--- config.mk ---
export PLATFORM = asap7
export DESIGN_NAME = mem_access_master
export DESIGN_NICKNAME = d
export VERILOG_FILES = /design/src/rtl/mem_pkg.sv /design/src/rtl/mem_access_master.sv
export SDC_FILE = /design/constraint.sdc
export NUM_CORES = 1
export LEC_CHECK = 0
export ABC_AREA = 0
export BUFFER_PORTS_ARGS = -buffer_cell BUFx2_ASAP7_75t_R
export CAP_MARGIN = 10
export CORE_MARGIN = 1.5
export CORE_UTILIZATION = 40
export CORNER = WC
export CTS_CLUSTER_DIAMETER = 8
export DETAILED_ROUTE_END_ITERATION = 7
export GPL_TIMING_DRIVEN = 0
export PLACE_DENSITY = 0.68
export SYNTH_ARGS = -nofsm -noshare
export SYNTH_HDL_FRONTEND = slang
export SYNTH_SLANG_ARGS = --single-unit
--- constraint.sdc ---
# times in ps, capacitances in fF
create_clock -name clk -period 400 [get_ports clk]
set_input_delay 20 -clock clk [delete_from_list [all_inputs] [get_ports clk]]
set_output_delay 20 -clock clk [all_outputs]
set_load 2 [all_outputs]
--- src/rtl/mem_pkg.sv ---
// Shared definitions for the data-memory port: FSM state encoding, access size codes
// and default widths used by mem_access_master, data_memory and the pipeline.
package mem_pkg;

    localparam int MEM_ADDR_W = 8;
    localparam int MEM_BYTE_W = 8;

    localparam logic [1:0] ST_IDLE = 2'd0;
    localparam logic [1:0] ST_ACC0 = 2'd1;
    localparam logic [1:0] ST_ACC1 = 2'd2;
    localparam logic [1:0] ST_RESP = 2'd3;

    localparam logic SZ_BYTE = 1'b0;
    localparam logic SZ_HALF = 1'b1;

endpackage

--- src/rtl/mem_access_master.sv ---
// Initiator for the byte-wide data memory: sequences byte or little-endian halfword
// loads/stores from the MEM stage, stalling the pipeline while an access is in flight.
module mem_access_master
    import mem_pkg::*;
#(
    parameter int ADDR_W = MEM_ADDR_W,
    parameter int BYTE_W = MEM_BYTE_W
) (
    input  logic                clk,
    input  logic                rst,
    input  logic                req_valid,
    output logic                req_ready,
    input  logic                req_write,
    input  logic                req_size,
    input  logic [ADDR_W-1:0]   req_addr,
    input  logic [2*BYTE_W-1:0] req_wdata,
    output logic                resp_valid,
    output logic [2*BYTE_W-1:0] resp_rdata,
    output logic [ADDR_W-1:0]   mem_address,
    output logic [BYTE_W-1:0]   mem_write_data,
    output logic                mem_write,
    output logic                mem_read,
    input  logic [BYTE_W-1:0]   mem_read_data
);

    logic [1:0]          state;
    logic                q_write;
    logic                q_size;
    logic [ADDR_W-1:0]   q_addr;
    logic [2*BYTE_W-1:0] q_wdata;
    logic [BYTE_W-1:0]   lo_byte;
    logic [2*BYTE_W-1:0] rdata;

    always_ff @(posedge clk) begin
        if (rst) begin
            state   <= ST_IDLE;
            q_write <= 1'b0;
            q_size  <= SZ_BYTE;
            q_addr  <= '0;
            q_wdata <= '0;
            lo_byte <= '0;
            rdata   <= '0;
        end else begin
            case (state)
                ST_IDLE: begin
                    if (req_valid) begin
                        q_write <= req_write;
                        q_size  <= req_size;
                        q_addr  <= req_addr;
                        q_wdata <= req_wdata;
                        state   <= ST_ACC0;
                    end
                end
                ST_ACC0: begin
                    lo_byte <= mem_read_data;
                    if (q_size == SZ_HALF) begin
                        state <= ST_ACC1;
                    end else begin
                        state <= ST_RESP;
                        rdata <= q_write ? '0 : {{BYTE_W{1'b0}}, mem_read_data};
                    end
                end
                ST_ACC1: begin
                    state <= ST_RESP;
                    rdata <= q_write ? '0 : {mem_read_data, lo_byte};
                end
                default: state <= ST_IDLE;
            endcase
        end
    end

    // Result register only changes on entry to RESP, so it holds between responses.
    assign resp_rdata = rdata;

    always_comb begin
        req_ready      = (state == ST_IDLE);
        resp_valid     = (state == ST_RESP);
        mem_address    = '0;
        mem_write_data = '0;
        mem_write      = 1'b0;
        mem_read       = 1'b0;
        if (state == ST_ACC0 || state == ST_ACC1) begin
            mem_write = q_write;
            mem_read  = !q_write;
            // Upper byte address wraps naturally at the address width.
            mem_address = (state == ST_ACC1) ? q_addr + ADDR_W'(1) : q_addr;
            if (q_write) begin
                mem_write_data = (state == ST_ACC1) ? q_wdata[2*BYTE_W-1:BYTE_W]
                                                    : q_wdata[BYTE_W-1:0];
            end
        end
    end

endmodule

==> out/metrics.csv, run 1 <==
metric,value,unit
grt_pass1_wl,1430,um
grt_pass1_vias,3049,
r2r_cells,10,
tritoncts,built,
synthFlopType,DFFHQNx1,
clock_latency,85,ps
maxSlewViolCount,0,
leakagePower,789,nW
vias,3316,
placed_area,48.1,um2
slowest_delay,99,ps
critPathLaunch,q_addr[2],
peakVddDrop,1960,uV
power_density,6180,nW/um2
hold_end,resp_rdata[3],
htreeDepth,2,
finalSetupViolations,21,
period_share,114,%
hold_violations,0,
violations,setup timing,
rsz0062_at_grt,yes,
synth_cells,318,
grt_max_degree,20,
dieArea,171,um2
ys_seq_elements,52,
drive_gt1_share,58.7,%
clkTransAtPathRegs,71,ps
rr_startpoint,state[0],
max_slew_margin,61.3,%
grt-ovfl-total,0,
dp_slack,8.14,ps
drc,0,
area_delta_synth_final,40.4,%
crit_required,380,ps
ant_nets,0,
place_inst,462,
hp-start,rst,
numCtsBuffers,5,
rows,36,
hp-class,in -> reg,
core,97.6,um2
vias_per_cell,6.06,
netSwitchingPower,0.108,mW
diodes,0,
reg2reg_slack,-8,ps
status,"finished, violations left",
worst_pin_slew,124,ps
syn_area,40.8,um2
die_w,13.1,um
max_freq,2190,MHz
nets,512,
tns,-605,ps
path_class,reg -> out,
critPathArrivalTime,436,ps
worstSetupEndpointType,output pin,
port_buffers,72,
async_flop_share,0,%
layout_common_cells,"BUFx2, DFFHQNx1, NAND2x1",
max-cap-violations,0,
p_int,0.245,mW
final_common_cell,BUFx2,
yosysWarnings,1,
cts.sinks,52,
first_pass_iters,3,
timing.final.ws_setup,-56.4,ps
hpwl,646,um
wire_per_inst,1.79,um
grt_use_total,6.50,%
seqPwrFrac,43.1,%
p_comb_share,40.7,%
ys_types,29,
ctsRootBufferMaster,BUFx2,
r2r_end,q_addr[6],
cts.path.max_buffers,2,
finClkSkew,7.64,ps
start_util,41.8,%
power,0.354,mW
drt_wl_total,980,um
pin_count,73,
synth_nets,355,
avgSynthCellArea,0.128,um2
gp_congestion,0.540,
crit_chain,"OR3x1, OR5x1, XOR2x2, AND2x4, BUFx6f",
cp-start-kind,flip-flop,
fin_crit,456,ps
design_area,57.3,um2
critPathSlowestCell,DFFHQNx1,
drtIter0Drc,70,
path_max_fanout,3,
final_cells,547,
p_clk_share,16.2,%
die_height,13.1,um
hold_path_depth,4,
swShare,30.5,%
ys_seq_area_share,37.2,%
## sequential cells by signal (all words and copies together) (netlist names)
register / flops
q_size: 1
q_addr: 8
lo_byte: 8
q_wdata: 16
resp_rdata: 16
q_write: 1
state: 2
## Yosys cell counts, types with 3 or more instances
cell	n	area [um2]
NAND2x1	54	4.72
DFFHQNx1	52	15.2
OA211x2	34	3.97
INVx1	28	1.22
BUFx2	26	1.90
BUFx3	22	1.92
AOI21x1	17	1.98
NOR2x1	11	0.962
AO21x1	10	0.875
OR3x1	10	0.875
AO221x1	8	1.17
BUFx6f	8	1.17
OA22x2	8	1.17
AND3x1	4	0.350
AND2x2	3	0.262
## worst max-delay path, delay by kind of cell, from the launching register on
| family | cells | cell delay [ps] |
|---|---|---|
| xor+xnor | 1 | 57 |
| buf+inv | 1 | 23 |
| flops | 1 | 99 |
| simple gates | 3 | 172 |
## power by group through the flow
stage	clock network [mW]	logic, mW	registers [mW]
final	0.0573	0.144	0.152
after global routing	0.0613	0.151	0.154
after CTS	0.0573	0.132	0.153
after detailed placement	0	0.113	0.158
after global placement	0	0.113	0.158
after floorplan	0	0.0904	0.157
## per-layer routing
layer | routed length (um) | vias up | GRT usage, %
M1 | - | 1348 | -
M4 | 99 | 37 | 2.55
M6 | 0 | 0 | 0
M7 | 0 | - | 0
M5 | 34 | 0 | 1.72
M3 | 485 | 179 | 13.1
M2 | 361 | 1752 | 14.3
## cells by family after synthesis
family / after synthesis / share of synthesized area, %
simple gates: 92 / 20.4
flops: 52 / 37.2
compound gates: 84 / 24.5
xor+xnor: 3 / 1.18
buf+inv: 87 / 16.7
## what timing repair did
action                     4_1_cts  5_1_grt
setup buffers                   15       20
hold endpoints to repair        39       15
hold buffers                    42       16
setup endpoints to repair       17       43
cloned                           0        5
pin swaps                        9       16
gates resized for setup         59       35
## metrics by stage
stage | hold WS (ps) | util (%)
global route | -0.0819 | 58.6
CTS | 0.652 | 55.9
detailed placement | 72.0 | 49.3
global placement | 71.9 | 49.3
finish | 2.11 | 58.6
floorplan | 35.0 | -
## how the worst max path moves through the flow
stage	to	cells after the start
2_1_floorplan	mem_address[6]	4
3_3_place_gp	mem_address[6]	5
3_5_place_dp	mem_address[6]	5
4_1_cts	mem_address[7]	6
5_1_grt	mem_address[6]	5
6_report	mem_address[6]	5
## area by class of cell
type,instances,area (um2)
Buffer,39,4.17
Sequential cell,52,15.2
Clock buffer,7,0.642
Tap cell,72,2.10
Inverter,29,1.39
Multi-Input combinational cell,179,19.2
Fill cell,518,40.4
Timing Repair Buffer,169,14.6
No activity file was read; power rests on OpenSTA's default activity.
==> run 2, diff against run 1 <==
==> constraint.sdc (replaced) <==
# times in ps, capacitances in fF
create_clock -name clk -period 555 [get_ports clk]
set_input_delay 111 -clock clk [delete_from_list [all_inputs] [get_ports clk]]
set_output_delay 111 -clock clk [all_outputs]
set_load 2 [all_outputs]
==> run 2 against run 1 <==
The flow now finishes without violations. Sequential cell count stayed put. Final cell count is 13% lower. Wire length is 12% lower. Hold slack better by 54 ps. Clock skew hardly changed. Core utilization is 7.9 points lower. Non-clock buffer count is 72 lower. Largest power group unchanged.
==> out/metrics.csv, run 2 (same netlist as run 1, synthesis figures left out) <==
metric,value,unit,change
status,"complete, no violations",,"was finished, violations left"
multi_input_comb_area,18.9,um2,was 19.2 um2
r2r_cells,8,,was 10
tritoncts,built,,unchanged
fin_crit,551,ps,
final_common_cell,BUFx2,,unchanged
period_share,99.3,%,
ctsRootBufferMaster,BUFx2,,unchanged
maxSlewViolCount,0,,unchanged
diodes,0,,unchanged
path_delay_family,simple AND/OR/NAND/NOR gates,,unchanged
port_buffers,72,,unchanged
cts.path.max_buffers,2,,unchanged
leakagePower,646,nW,was 789 nW
critPathSlowestCell,DFFHQNx1,,unchanged
nets,440,,was 512
power_density,4740,nW/um2,was 6180 nW/um2
place_inst,462,,unchanged
hpwl,646,um,unchanged
path_class,reg -> out,,unchanged
htreeDepth,2,,unchanged
hold_violations,0,,unchanged
area_delta_synth_final,21.5,%,was 40.4%
die_height,13.1,um,unchanged
die_w,13.1,um,unchanged
placed_area,48.1,um2,unchanged
grt_pass1_vias,2780,,was 3049
vias_per_cell,6.25,,was 6.06
pin_count,73,,unchanged
drive_gt1_share,50.4,%,was 58.7%
worstSetupEndpointType,output pin,,unchanged
postCtsHoldBufs,0,,was 42
finalSetupViolations,0,,was 21
drt_wl_total,863,um,was 980 um
worst_pin_slew,124,ps,about the same
max_freq,1820,MHz,
regArea,15.2,um2,unchanged
design_area,49.5,um2,was 57.3 um2
wire_per_inst,1.82,um,was 1.79 um
ant_nets,0,,unchanged
peakVddDrop,1500,uV,was 1960 uV
gp_congestion,0.540,,unchanged
drtIter0Drc,74,,was 70
final_cells,475,,was 547
hold_path_depth,3,,was 4
cp.depth,5,,unchanged
cp-start-kind,flip-flop,,unchanged
rsz0062_at_grt,yes,,unchanged
grt-ovfl-total,0,,unchanged
crit_chain,"OR3x1, OR5x1, XOR2x2, AND2x4, BUFx6f",,unchanged
max_slew_margin,61.1,%,was 61.3%
path_buf_inv,1,,unchanged
grt_max_degree,20,,unchanged
max-cap-violations,0,,unchanged
clkTransAtPathRegs,72,ps,was 71 ps
drc,0,,unchanged
numCtsBuffers,5,,unchanged
cts.sinks,52,,unchanged
slowest_delay,100,ps,was 99 ps
layout_common_cells,"BUFx2, NAND2x1, DFFHQNx1",,"was BUFx2, DFFHQNx1, NAND2x1"
critPathArrivalTime,440,ps,was 436 ps
first_pass_iters,4,,was 3
start_util,41.8,%,unchanged
crit_required,444,ps,was 380 ps
vias,2968,,was 3316
hp-class,in -> reg,,unchanged
dieArea,171,um2,unchanged
fill_cells,550,,was 518
finClkSkew,7.69,ps,was 7.64 ps
fin_util,50.7,%,was 58.6%
core,97.6,um2,unchanged
clock_latency,84,ps,was 85 ps
grt_pass1_wl,1350,um,was 1430 um
path_max_fanout,3,,unchanged
grt_use_total,6.16,%,was 6.50%
rows,36,,unchanged
tns,0,ps,was -605 ps
power,0.235,mW,was 0.354 mW
==> run 2: changes by cell type in the layout (fill, tap and decap cells not counted) <==
cell,before,now
AND2x2,2,3
NAND2x1,49,53
INVx5,2,0
AND2x6,1,0
BUFx2,147,103
INVx3,0,1
INVx2,0,1
BUFx12f,5,2
BUFx6f,30,10
BUFx3,31,26
NAND2x2,6,2
==> run 2: final timing paths <==
| kind | from | endpoint | slack (ps) |
|---|---|---|---|
| min | mem_read_data[1] | resp_rdata[9] | 56 |
| max | q_addr[2] | mem_address[6] | 4 |
| min reg2reg | resp_rdata[6] | resp_rdata[6] | 76 |
| max reg2reg | state[0] | q_wdata[7] | 125 |
==> run 2: metal layers <==
| metal | GRT usage [%] | up-vias | wire length (um) |
|---|---|---|---|
| M1 | - | 1204 | - |
| M2 | 13.9 | 1564 | 355 |
| M3 | 11.7 | 158 | 394 |
| M4 | 2.71 | 40 | 75 |
| M5 | 1.82 | 2 | 37 |
| M6 | 0 | 0 | 0 |
| M7 | 0 | - | 0 |
==> run 2: where the power goes <==
group	internal [mW]	leakage (nW)	switching (mW)
registers	0.103	143	0.00650
clock network	0.0146	9.90	0.0265
logic	0.0440	494	0.0394
total	0.162	646	0.0724
==> run 2: cell type report <==
type / count / share of cell area [%]
Multi-Input combinational cell: 179 / 38.1
Sequential cell: 52 / 30.6
Timing Repair Buffer: 81 / 12.3
Buffer: 55 / 10.8
Tap cell: 72 / 4.24
Inverter: 29 / 2.65
Clock buffer: 7 / 1.30
==> run 2: through the flow <==
step / worst slack, ps / hold slack (ps)
floorplan: 113 / 75.6
global route: -11.3 / 53.8
CTS: -5.14 / 57.1
detailed placement: 72.1 / 78.9
finish: 4.10 / 56.4
global placement: 70.0 / 77.8
==> run 2: timing repair <==
action / CTS / global route
setup buffers: 6 / 3
endpoints found under the setup margin: 14 / 13
pin swaps: 6 / 4
resized for setup: 6 / 8
==> run 2: tightest hold or removal path, stage by stage <==
cell	delay, ps
BUFx2	29
NAND2x1	21
AOI21x1	16
==> run 3, diff against run 2 <==
Settings changed: PLACE_DENSITY 0.68 to 0.69.
==> run 3 against run 2 <==
Maximum frequency is essentially flat. Sequential share of layout area is 0.55 points lower. Clock power is 33% higher. Clock-buffer cell count unchanged. Critical endpoint is now mem_address[7]. Largest power group unchanged.
==> out/metrics.csv, run 3 (same netlist as run 1, synthesis figures left out) <==
metric,value,unit,change
path_class,reg -> out,,unchanged
port_buffers,72,,unchanged
use_m3,11.4,%,was 11.7%
grt_use_total,6.04,%,was 6.16%
cp-start-kind,flip-flop,,unchanged
finalSetupViolations,0,,unchanged
ant_nets,0,,unchanged
drive_gt1_share,51.1,%,was 50.4%
grt_max_degree,20,,unchanged
final_common_cell,BUFx2,,unchanged
max_freq,1820,MHz,about the same
drtIter0Drc,65,,was 74
m4_usage,3.11,%,was 2.71%
gp_congestion,0.530,,was 0.540
hold_path_depth,3,,unchanged
grt_pass1_wl,1320,um,was 1350 um
max-cap-violations,0,,unchanged
cts.sinks,52,,unchanged
worst_pin_slew,124,ps,about the same
power_density,4950,nW/um2,was 4740 nW/um2
wl_m4,94,um,was 75 um
ctsRootBufferMaster,BUFx2,,unchanged
crit_required,444,ps,about the same
layout_common_cells,"BUFx2, NAND2x1, DFFHQNx1",,unchanged
first_pass_iters,2,,was 4
die_w,13.1,um,unchanged
die_height,13.1,um,unchanged
rows,36,,unchanged
clkTransAtPathRegs,74,ps,was 72 ps
drc,0,,unchanged
diodes,0,,unchanged
placed_area,48.1,um2,unchanged
area_delta_synth_final,23.7,%,was 21.5%
maxSlewViolCount,0,,unchanged
period_share,99.2,%,was 99.3%
power,0.250,mW,was 0.235 mW
nets,446,,was 440
clock_latency,85,ps,was 84 ps
hold_violations,0,,unchanged
timing.final.ws_setup,4.23,ps,was 4.10 ps
peakVddDrop,1780,uV,was 1500 uV
status,"complete, no violations",,unchanged
htreeDepth,2,,unchanged
rsz0062_at_grt,yes,,unchanged
max_slew_margin,61.4,%,was 61.1%
path_max_fanout,4,,was 3
dp_slack,69.2,ps,was 72.1 ps
drt_wl_total,861,um,was 863 um
wl_m2,350,um,was 355 um
finClkSkew,9.55,ps,was 7.69 ps
grt.busiest_layer,M2,,unchanged
pin_count,73,,unchanged
wl_m3,388,um,was 394 um
design_area,50.4,um2,was 49.5 um2
worstSetupEndpointType,output pin,,unchanged
fin_crit,551,ps,about the same
fill_cells,549,,was 550
vias_per_cell,6.15,,was 6.25
numCtsBuffers,5,,unchanged
hpwl,646,um,about the same
critPathArrivalTime,440,ps,about the same
cts.path.max_buffers,2,,unchanged
start_util,41.8,%,unchanged
r2r_cells,7,,was 8
vias,2958,,was 2968
wire_per_inst,1.79,um,was 1.82 um
dieArea,171,um2,unchanged
grt-ovfl-total,0,,unchanged
use_m2,13.7,%,was 13.9%
grt_pass1_vias,2725,,was 2780
hp-class,in -> reg,,unchanged
leakagePower,667,nW,was 646 nW
core,97.6,um2,unchanged
tritoncts,built,,unchanged
-- run 3: power by group --
| group | internal [mW] | switching (mW) |
|---|---|---|
| clock network | 0.0274 | 0.0272 |
| logic | 0.0452 | 0.0397 |
| registers | 0.103 | 0.00642 |
| total | 0.176 | 0.0733 |
-- run 3: timing repair --
item	in CTS	in global routing
hold buffers	0	0
pin swaps	6	6
setup buffers	6	9
setup endpoints to repair	14	14
resized for setup	11	6
-- run 3: critical path: stages (launching register included) --
cell,delay [ps]
DFFHQNx1,106
OR3x1,61
OR4x1,79
OR3x1,51
AND3x2,30
BUFx6f,26
-- run 3: routing by layer --
layer  vias up  part of all wire [%]
M1        1216                     -
M3         150                    45
M7           -                     0
M4          31                    11
M2        1561                    41
M6           0                     0
M5           0                   3.3
-- run 3: through the flow --
| step | std cells | hold slack [ps] | setup TNS [ps] | util, % |
|---|---|---|---|---|
| after floorplan | 318 | 75.6 | 0 | - |
| after global placement | 462 | 77.7 | 0 | 49.3 |
| after detailed placement | 462 | 78.4 | 0 | 49.3 |
| after CTS | 473 | 52.4 | -18.9 | 50.9 |
| after global routing | 481 | 48.7 | -15.2 | 51.6 |
| final | 481 | 54.3 | 0 | 51.6 |
-- run 3: final timing paths --
kind | start | endpoint | slack [ps]
setup / recovery | q_addr[2] | mem_address[7] | 4
hold / removal | mem_read_data[7] | resp_rdata[15] | 54
setup reg to reg | state[0] | q_size | 148
hold reg to reg | resp_rdata[0] | resp_rdata[0] | 76
-- run 3: cell type report --
cell class	count	area [um2]	area share [%]
tap	72	2.10	4.16
clock buffer	7	1.01	2.00
timing repair buffer	87	6.62	13.1
multi-input combinational	179	18.9	37.4
sequential	52	15.2	30.1
inverter	29	1.31	2.60
buffer	55	5.37	10.6
